`src/rtl/pop_count_ctrl_if.sv`:
```
// Request/result and shifter-side signals of the Hamming-distance popcount controller.
// The controller uses the slave modport; the requester plus shifter side uses master.
interface pop_count_ctrl_if;
  logic         i_start;
  logic [127:0] i_data_a;
  logic [127:0] i_data_b;
  logic [7:0]   i_threshold;
  logic [6:0]   o_shift_command;
  logic [127:0] o_shift_data;
  logic [127:0] i_shifted_data;
  logic         o_busy;
  logic         o_done;
  logic [7:0]   o_count;
  logic         o_above;

  modport slave (
    input  i_start, i_data_a, i_data_b, i_threshold, i_shifted_data,
    output o_shift_command, o_shift_data, o_busy, o_done, o_count, o_above
  );

  modport master (
    output i_start, i_data_a, i_data_b, i_threshold, i_shifted_data,
    input  o_shift_command, o_shift_data, o_busy, o_done, o_count, o_above
  );
endinterface

```
`src/rtl/pop_count_ctrl.sv`:
```
// Seven-stage SWAR popcount sequencer driving an external one-hot 128-bit shifter;
// reports the Hamming distance (or agreement count) and a threshold compare.
//
// state | meaning
// IDLE  | waiting for i_start, shifter in pass-through
// RUN   | one SWAR fold per clock, stage 0..6
// DONE  | result just loaded, o_done high for this cycle
module pop_count_ctrl #(
  parameter bit XOR_EN        = 1'b1,
  parameter bit COUNT_MATCHES = 1'b0
) (
  input  logic            i_clk,
  input  logic            i_rst_n,
  pop_count_ctrl_if.slave bus
);

  typedef enum logic [1:0] {IDLE, RUN, DONE} state_t;

  localparam logic [127:0] M0 = {64{2'b01}};
  localparam logic [127:0] M1 = {32{4'b0011}};
  localparam logic [127:0] M2 = {16{8'h0F}};
  localparam logic [127:0] M3 = {8{16'h00FF}};
  localparam logic [127:0] M4 = {4{32'h0000FFFF}};
  localparam logic [127:0] M5 = {2{64'h00000000FFFFFFFF}};
  localparam logic [127:0] M6 = {64'h0, {64{1'b1}}};

  state_t       state_q, state_d;
  logic [2:0]   stage_q, stage_d;
  logic [127:0] acc_q, acc_d;
  logic [7:0]   thr_q, thr_d;
  logic [7:0]   count_q, count_d;
  logic         above_q, above_d;
  logic         done_q, done_d;

  logic [127:0] mask;
  logic [127:0] sum;
  logic [7:0]   result;

  always_comb begin
    mask = M6;
    case (stage_q)
      3'd0:    mask = M0;
      3'd1:    mask = M1;
      3'd2:    mask = M2;
      3'd3:    mask = M3;
      3'd4:    mask = M4;
      3'd5:    mask = M5;
      default: mask = M6;
    endcase
  end

  // Masked fields leave headroom, so the full-width add never carries between fields.
  assign sum    = (acc_q & mask) + (bus.i_shifted_data & mask);
  assign result = COUNT_MATCHES ? (8'd128 - sum[7:0]) : sum[7:0];

  always_ff @(posedge i_clk or negedge i_rst_n) begin
    if (!i_rst_n) begin
      state_q <= IDLE;
      stage_q <= 3'd0;
      acc_q   <= '0;
      thr_q   <= 8'd0;
      count_q <= 8'd0;
      above_q <= 1'b0;
      done_q  <= 1'b0;
    end else begin
      state_q <= state_d;
      stage_q <= stage_d;
      acc_q   <= acc_d;
      thr_q   <= thr_d;
      count_q <= count_d;
      above_q <= above_d;
      done_q  <= done_d;
    end
  end

  always_comb begin
    state_d = state_q;
    stage_d = stage_q;
    acc_d   = acc_q;
    thr_d   = thr_q;
    count_d = count_q;
    above_d = above_q;
    done_d  = 1'b0;
    case (state_q)
      IDLE, DONE: begin
        if (bus.i_start) begin
          acc_d   = XOR_EN ? (bus.i_data_a ^ bus.i_data_b) : bus.i_data_a;
          thr_d   = bus.i_threshold;
          stage_d = 3'd0;
          state_d = RUN;
        end else begin
          state_d = IDLE;
        end
      end
      RUN: begin
        acc_d   = sum;
        stage_d = stage_q + 3'd1;
        if (stage_q == 3'd6) begin
          count_d = result;
          above_d = (result >= thr_q);
          done_d  = 1'b1;
          stage_d = 3'd0;
          state_d = DONE;
        end
      end
      default: state_d = IDLE;
    endcase
  end

  assign bus.o_shift_command = (state_q == RUN) ? (7'b0000001 << stage_q) : 7'b0000000;
  assign bus.o_shift_data    = acc_q;
  assign bus.o_busy          = (state_q == RUN);
  assign bus.o_done          = done_q;
  assign bus.o_count         = count_q;
  assign bus.o_above         = above_q;

endmodule

```
`src/flat_wrapper.sv`:
```
// flat-port wrapper written by rule: the top's interface ports become plain ports
module pop_count_ctrl_flat 
#(
  parameter bit XOR_EN        = 1'b1,
  parameter bit COUNT_MATCHES = 1'b0
)
  (i_clk, i_rst_n, bus_i_start, bus_i_data_a, bus_i_data_b, bus_i_threshold, bus_i_shifted_data, bus_o_shift_command, bus_o_shift_data, bus_o_busy, bus_o_done, bus_o_count, bus_o_above);
  pop_count_ctrl_if bus_i ();
  input  logic i_clk;
  input  logic i_rst_n;
  input wire logic [$bits(bus_i.i_start)-1:0] bus_i_start;
  input wire logic [$bits(bus_i.i_data_a)-1:0] bus_i_data_a;
  input wire logic [$bits(bus_i.i_data_b)-1:0] bus_i_data_b;
  input wire logic [$bits(bus_i.i_threshold)-1:0] bus_i_threshold;
  input wire logic [$bits(bus_i.i_shifted_data)-1:0] bus_i_shifted_data;
  output wire logic [$bits(bus_i.o_shift_command)-1:0] bus_o_shift_command;
  output wire logic [$bits(bus_i.o_shift_data)-1:0] bus_o_shift_data;
  output wire logic [$bits(bus_i.o_busy)-1:0] bus_o_busy;
  output wire logic [$bits(bus_i.o_done)-1:0] bus_o_done;
  output wire logic [$bits(bus_i.o_count)-1:0] bus_o_count;
  output wire logic [$bits(bus_i.o_above)-1:0] bus_o_above;
  assign bus_i.i_start = bus_i_start;
  assign bus_i.i_data_a = bus_i_data_a;
  assign bus_i.i_data_b = bus_i_data_b;
  assign bus_i.i_threshold = bus_i_threshold;
  assign bus_i.i_shifted_data = bus_i_shifted_data;
  assign bus_o_shift_command = bus_i.o_shift_command;
  assign bus_o_shift_data = bus_i.o_shift_data;
  assign bus_o_busy = bus_i.o_busy;
  assign bus_o_done = bus_i.o_done;
  assign bus_o_count = bus_i.o_count;
  assign bus_o_above = bus_i.o_above;
  pop_count_ctrl #(.XOR_EN(XOR_EN), .COUNT_MATCHES(COUNT_MATCHES)) u_core (.i_clk(i_clk), .i_rst_n(i_rst_n), .bus(bus_i));
endmodule
```
`config.mk`:
```
export PLATFORM = ihp-sg13g2
export DESIGN_NAME = pop_count_ctrl_flat
export DESIGN_NICKNAME = d
export VERILOG_FILES = /design/src/rtl/pop_count_ctrl_if.sv /design/src/rtl/pop_count_ctrl.sv /design/src/flat_wrapper.sv
export SDC_FILE = /design/constraint.sdc
export NUM_CORES = 1
export LEC_CHECK = 0
export CORE_ASPECT_RATIO = 0.7
export CORE_MARGIN = 17
export CORE_UTILIZATION = 45
export CTS_BUF_LIST = sg13g2_buf_8
export CTS_CLUSTER_DIAMETER = 120
export DETAILED_ROUTE_END_ITERATION = 10
export DONT_BUFFER_PORTS = 1
export PLACE_DENSITY = 0.58
export SYNTH_ARGS = -nofsm -noshare
export SYNTH_HDL_FRONTEND = slang
export SYNTH_SLANG_ARGS = --single-unit
```
`constraint.sdc`:
```
create_clock -name i_clk -period 3.81 [get_ports i_clk]
set_clock_uncertainty 0.2 [all_clocks]
set_input_delay 0.762 -clock i_clk [delete_from_list [all_inputs] [get_ports i_clk]]
set_output_delay 0.762 -clock i_clk [all_outputs]
set_load 0.02 [all_outputs]
```
==> out/results.ini, run 1 <==
[clock_network]
cts_tree = done
clock_tree.htree_level_count = 5
cts_root_buffer = buf_8
cts_sinks = 151
cts_max_path_buffers = 3
clk_pin_slew_ps = 30
insertion_delay_ps = 320
cts_hold_buf = 0
cts_buffers = 49

[timing]
finalSetupTns_ps = 0
slew_viol_final = 0
finalSetupViolCount = 0
rsz0062_at_grt = false
tightest_slew_ps = 886
fin_crit_sh_pct = 91.7
slew_headroom_pct = 64.7
drv_fanout = 1
min_period_ps = 3500
fmax_mhz = 286
hold_viol = 0

[critical_path]
critical_path.max_stage_delay_ps = 240
crit_buf_inv = 5
critPathKind = flip-flop to flip-flop
cp_common_cell = o21ai_1
cp-end-kind = flip-flop
crit_family = compound AO/OA/AOI/OAI gates
slowest_stage = nand3_1
critPathLaunchType = flip-flop
crit_chain = buf_8 -> buf_1 -> inv_2 -> nand2_1 -> o21ai_1 -> nor4_2 -> nor4_2 -> a221oi_1 -> buf_2 -> buf_1 -> o21ai_1 -> a21oi_1 -> o21ai_1 -> nand3_1 -> a22oi_1 -> o21ai_1 -> a21oi_1 -> o21ai_1 -> xnor2_1 -> o21ai_1
crit_required_ps = 3800
cp_data_arrival_time_ps = 3490
path_max_fanout = 8

[finish]
area_growth_pct = 0.0433
drive_gt1_share_pct = 3.46
final_area_um2 = 29400
nets = 2728
fillers = 4088
final_util_pct = 45.6
num_antenna_cells = 0

[yosys]
synth_comb_area_leader = simple AND/OR/NAND/NOR gates
yosys-top-cells-count = nand2_1 (333), o21ai_1 (325), buf_1 (238)
synth_top_area_share_pct = 25.2
synthDistinctLibCells = 35
synth_compound_area_share_pct = 21.1
synth_warnings = 1
synthCells = 2406
avgSynthCellArea_um2 = 12.2
synth_xor_area_share_pct = 18.1
post-synth-top-area-cell = dfrbpq_1
synth_ff_type = dfrbpq_1
synth.mux.area_fraction_pct = 1.23
synthSimpleGateAreaFrac_pct = 24.5
syn_nets = 2801
syn_area_um2 = 29400
yosysMostFrequentCell = nand2_1
yosysSeqAreaShare_pct = 25.2
synth-seq-cells = 151
synthTopCellsByArea = dfrbpq_1 (25%), xnor2_1 (11%), o21ai_1 (10%), nand2_1 (8.2%), xor2_1 (7.2%)

[detailed_routing]
dr_total_vias = 16200
first_pass_iters = 5
totalWireLength_um = 87900
drc = 0
avgViaCountPerCell = 6.93
post_drt_wl_per_cell_um = 37.6
ant_nets = 0
drt_iter0_drc = 992

[grt]
grt_pass1_wl_um = 124000
grt_pass1_vias = 15900
gr-total-overflow = 0
grt_use_metal4_pct = 0.117
grt_max_degree = 152
grt_busiest_layer = Metal2
grt_use_total_pct = 13.1
grt_antenna_before_repair = 0
metal2_usage_pct = 29.5
grtUsagemetal3_pct = 23.4

[place]
portBuffers = 0
place_congestion = 0.607
placed_cell_area_um2 = 28200
dp_hpwl_um = 72900

[floorplanning]
rows = 56
dieArea_um2 = 84200
initial_utilization_pct = 45.6
die_y_um = 248
io_pins = 541
tapCellCount = 0
core_um2 = 64500
die_width_um = 340

[power]
pwr_density_cell_nw_per_um2 = 392
peakVddDrop_uv = 8030
p_leak_nw = 2290

[outcome]
status = complete, but fails checks
violations = max-fanout violations

[run]
cap_violations = 0

[hold_path]
hold_class = flip-flop to flip-flop

==> metrics by stage <==
step,worst slack [ps],instances,hold WS [ps],power (mW)
final,314,2340,114,11.5
after global routing,3.08,2340,132,12.3
after CTS,319,2338,116,11.5
after detailed placement,64.3,2280,109,9.98
after global placement,55.8,2280,108,9.89
after floorplan,555,2406,97.9,8.50
==> sequential cells by signal, indices dropped and copies added (netlist names) <==
register	flops
u_core.bus.o_above	1
u_core.bus.o_shift_data	128
u_core.thr_q	8
u_core.bus.o_done	1
u_core.bus.o_count	8
u_core.state_q	2
u_core.stage_q	3
==> placed cells by master (no fill, tap or decap) <==
master and count:
or2_1 34, nor4_1 11, and3_1 25, nor4_2 3
nand2b_1 44, nor2_1 215, a21oi_2 6, buf_1 149
xnor2_1 220, buf_2 13, a21o_1 31, nor2_2 2
dfrbpq_1 151, buf_4 2, buf_8 51, and4_1 3
nand3b_1 4, xor2_1 146, inv_1 85, nand3_1 77
nand4_1 20, and2_1 40, or4_1 1, nand2_2 1
mux2_1 20, inv_2 3, a21oi_1 146, a221oi_1 57
o21ai_1 325, nand2_1 333, or3_1 8, a22oi_1 58
nor2b_1 22, nor3_1 34
==> cell families after synthesis <==
logic type,Yosys count
AOI/OAI and AO/OA,623
xor gates and xnor gates,366
buffers and inverters,369
DFF,151
muxes,20
and+or+nand+nor,877
==> worst reg2reg max path, stage delays in order, from the launching register on <==
cell	delay, ps
dfrbpq_1	230
buf_8	120
buf_1	90
inv_2	110
nand2_1	200
o21ai_1	100
nor4_2	80
nor4_2	210
a221oi_1	130
buf_2	130
buf_1	90
o21ai_1	160
a21oi_1	170
o21ai_1	210
nand3_1	240
a22oi_1	230
o21ai_1	150
a21oi_1	190
o21ai_1	110
xnor2_1	120
o21ai_1	90
==> power by group <==
| group | switching, mW | internal, mW | total, mW |
|---|---|---|---|
| sequential | 1.12 | 3.26 | 4.38 |
| combinational | 3.50 | 2.14 | 5.64 |
| clock | 0.570 | 0.949 | 1.52 |
==> cell type report <==
class	instances	area [µm²]	share of cell area, %
Inverter	79	435	1.48
Clock inverter	9	49.0	0.167
Multi-Input combinational cell	1886	19100	64.9
Timing Repair Buffer	166	1280	4.34
Sequential cell	151	7400	25.1
Clock buffer	49	1160	3.93
==> metal layers <==
layer	wire length (µm)	vias up
Metal1	-	7957
Metal3	43100	507
Metal5	58	-
Metal4	3290	4
Metal2	41400	7757
==> worst paths after layout <==
path	from	end	slack (ps)	depth (start not counted)
min in group asynchronous	i_rst_n	u_core.bus.o_shift_data[40]	370	0
worst max register to register	u_core.stage_q[1]	u_core.bus.o_shift_data[63]	310	20
worst min register to register	u_core.thr_q[0]	u_core.thr_q[0]	110	1
worst max-delay path	u_core.stage_q[1]	u_core.bus.o_shift_data[63]	310	20
worst min-delay path	u_core.thr_q[0]	u_core.thr_q[0]	110	1
max in group asynchronous	i_rst_n	u_core.bus.o_shift_data[7]	2860	0
==> what timing repair did <==
| action | CTS | global route |
|---|---|---|
| setup buffers | 0 | 2 |
| endpoints found under the setup margin | 0 | 3 |
| gates resized for setup | 0 | 1 |
Note: power is estimated with default switching activity, not from simulation.
==> run 2: changes to the inputs <==
--- a/config.mk
+++ b/config.mk
@@ -5,6 +5,7 @@
 export SDC_FILE = /design/constraint.sdc
 export NUM_CORES = 1
 export LEC_CHECK = 0
+export ABC_AREA = 1
 export CORE_ASPECT_RATIO = 0.7
 export CORE_MARGIN = 17
 export CORE_UTILIZATION = 45
@@ -13,6 +14,7 @@
 export DETAILED_ROUTE_END_ITERATION = 10
 export DONT_BUFFER_PORTS = 1
 export PLACE_DENSITY = 0.58
+export SKIP_CTS_REPAIR_TIMING = 1
 export SYNTH_ARGS = -nofsm -noshare
 export SYNTH_HDL_FRONTEND = slang
 export SYNTH_SLANG_ARGS = --single-unit
==> out/results.ini, run 2 <==
[outcome]
status = complete, but fails checks
violations = max-fanout violations, negative setup slack

[yosys]
synth_top_area_share_pct = 28.4
synth_compound_area_share_pct = 20.6
synth_xor_area_share_pct = 10.5
synth_ff_type = dfrbpq_1
yosysSeqAreaShare_pct = 28.4
synthCells = 2208
synthDistinctLibCells = 36
syn_area_um2 = 26100
avgSynthCellArea_um2 = 11.8
post-synth-top-area-cell = dfrbpq_1
synth.mux.area_fraction_pct = 0.348
synth_warnings = 1
yosys-top-cells-count = inv_1 (384), o21ai_1 (250), a21oi_1 (249)
yosysMostFrequentCell = inv_1
synthSimpleGateAreaFrac_pct = 27.3
synthTopCellsByArea = dfrbpq_1 (28%), o21ai_1 (8.7%), a21oi_1 (8.7%), inv_1 (8.0%), xnor2_1 (6.5%)
synth-seq-cells = 151
synth_comb_area_leader = simple AND/OR/NAND/NOR gates
syn_nets = 2603

[clock_network]
insertion_delay_ps = 320
cts_sinks = 151
cts_root_buffer = buf_8
cts_buffers = 49
cts_tree = done
clock_tree.htree_level_count = 5
cts_max_path_buffers = 3
clk_pin_slew_ps = 30

[grt]
grt_busiest_layer = Metal2
grt_pass1_wl_um = 112000
gr-total-overflow = 0
grt_use_total_pct = 13.0
grt_max_degree = 152
grt_antenna_before_repair = 0
metal2_usage_pct = 29.6
grt_pass1_vias = 15000
grtUsagemetal3_pct = 23.0
grt_use_metal4_pct = 0.0171

[critical_path]
critical_path.max_stage_delay_ps = 260
cp_common_cell = buf_1
path_max_fanout = 4
cp_data_arrival_time_ps = 3850
cp-end-kind = flip-flop
critPathKind = flip-flop to flip-flop
slowest_stage = dfrbpq_2
crit_required_ps = 3800
critPathLaunchType = flip-flop

[timing]
worst_slack_ps = -43.2
fmax_mhz = 260
rsz0062_at_grt = true
whs_ps = 112
fin_crit_sh_pct = 101
slew_headroom_pct = 85.4
hold_viol = 0
finalSetupViolCount = 1
min_period_ps = 3850
tightest_slew_ps = 365
slew_viol_final = 0
drv_fanout = 1

[floorplanning]
tapCellCount = 0
dieArea_um2 = 75700
rows = 52
die_width_um = 322
core_um2 = 56400
die_y_um = 235
initial_utilization_pct = 46.2
io_pins = 541

[place]
pre_cts_slack_ps = -272
portBuffers = 0
dp_cells = 2334
dp_hpwl_um = 65200
placed_cell_area_um2 = 26500
place_congestion = 0.627

[finish]
drive_gt1_share_pct = 11.4
area_growth_pct = 9.27
nets = 2859
largest_register_ff_count = 128
final_cell_mix = inv_1 (392), buf_1 (266), o21ai_1 (250)
num_antenna_cells = 0
instances_no_fill = 2471
final_common_cell = inv_1
final_area_um2 = 28500

[detailed_routing]
drt_iter0_drc = 944
totalWireLength_um = 78500
ant_nets = 0
first_pass_iters = 5
drc = 0
post_drt_wl_per_cell_um = 31.8
avgViaCountPerCell = 6.13
dr_total_vias = 15100

[hold_path]
hold_class = flip-flop to flip-flop

[power]
p_leak_nw = 1860
peakVddDrop_uv = 7660
finalPower_mw = 12.3
pwr_density_cell_nw_per_um2 = 432

[run]
cap_violations = 0

## run 2: cell count changes after synthesis, moves of 75 or more
cell     previous run  this run
xnor2_1           220       116
inv_1              76       384
o21ai_1           325       250
nand2_1           333       182
a21oi_1           146       249
buf_1             238        47
nor3_1             34       112
nand2_2             1       119
## run 2: metrics by stage
stage	util (%)	setup TNS (ps)
5_1_grt	50.5	-2050
3_5_place_dp	46.9	-3890
4_1_cts	49.0	-539
2_1_floorplan	-	0
3_3_place_gp	46.9	-2230
6_report	50.5	-43.2
## run 2: cells by family (layout without fill, tap and decap cells)
logic type             Yosys count  after routing
AND/OR/NAND/NOR                817            817
XOR/XNOR                       189            189
multiplexers                     5              5
buffers and inverters          472            735
AO/OA/AOI/OAI                  574            574
flip-flops                     151            151
## run 2: where the power goes
| part | switching, mW | total, mW | internal [mW] |
|---|---|---|---|
| Combinational | 4.12 | 6.42 | 2.29 |
| Sequential | 0.981 | 4.36 | 3.38 |
| Clock | 0.571 | 1.52 | 0.949 |
## run 2: worst paths after layout
kind                                    from                          end  slack [ps]  depth (start not counted)
max                        u_core.stage_q[1]  u_core.bus.o_shift_data[76]         -40                         48
min                          u_core.thr_q[6]              u_core.thr_q[6]         110                          2
max reg2reg                u_core.stage_q[1]  u_core.bus.o_shift_data[76]         -40                         48
min reg2reg                  u_core.thr_q[6]              u_core.thr_q[6]         110                          2
max in group asynchronous            i_rst_n  u_core.bus.o_shift_data[91]        2850                          0
min in group asynchronous            i_rst_n           u_core.bus.o_above         350                          0
## run 2: per-layer routing
layer   vias to the layer above  wire, µm
Metal5                        -       154
Metal4                        4      2070
Metal2                     7044     38700
Metal1                     7746         -
Metal3                      350     37600
## run 2: final cells by class
type                            instances  area (µm²)
Multi-Input combinational cell       1585       15500
Sequential cell                       151        7400
Inverter                              395        2230
Fill cell                            3500       27900
Timing Repair Buffer                  282        2100
Clock inverter                          9        49.0
Clock buffer                           49        1160
## run 2: worst max-delay path, delay by kind of cell (launching register included)
kind | cells | cell delay [ps]
buf+inv | 25 | 1830
simple gates | 21 | 1300
flops | 1 | 260
compound gates | 2 | 150
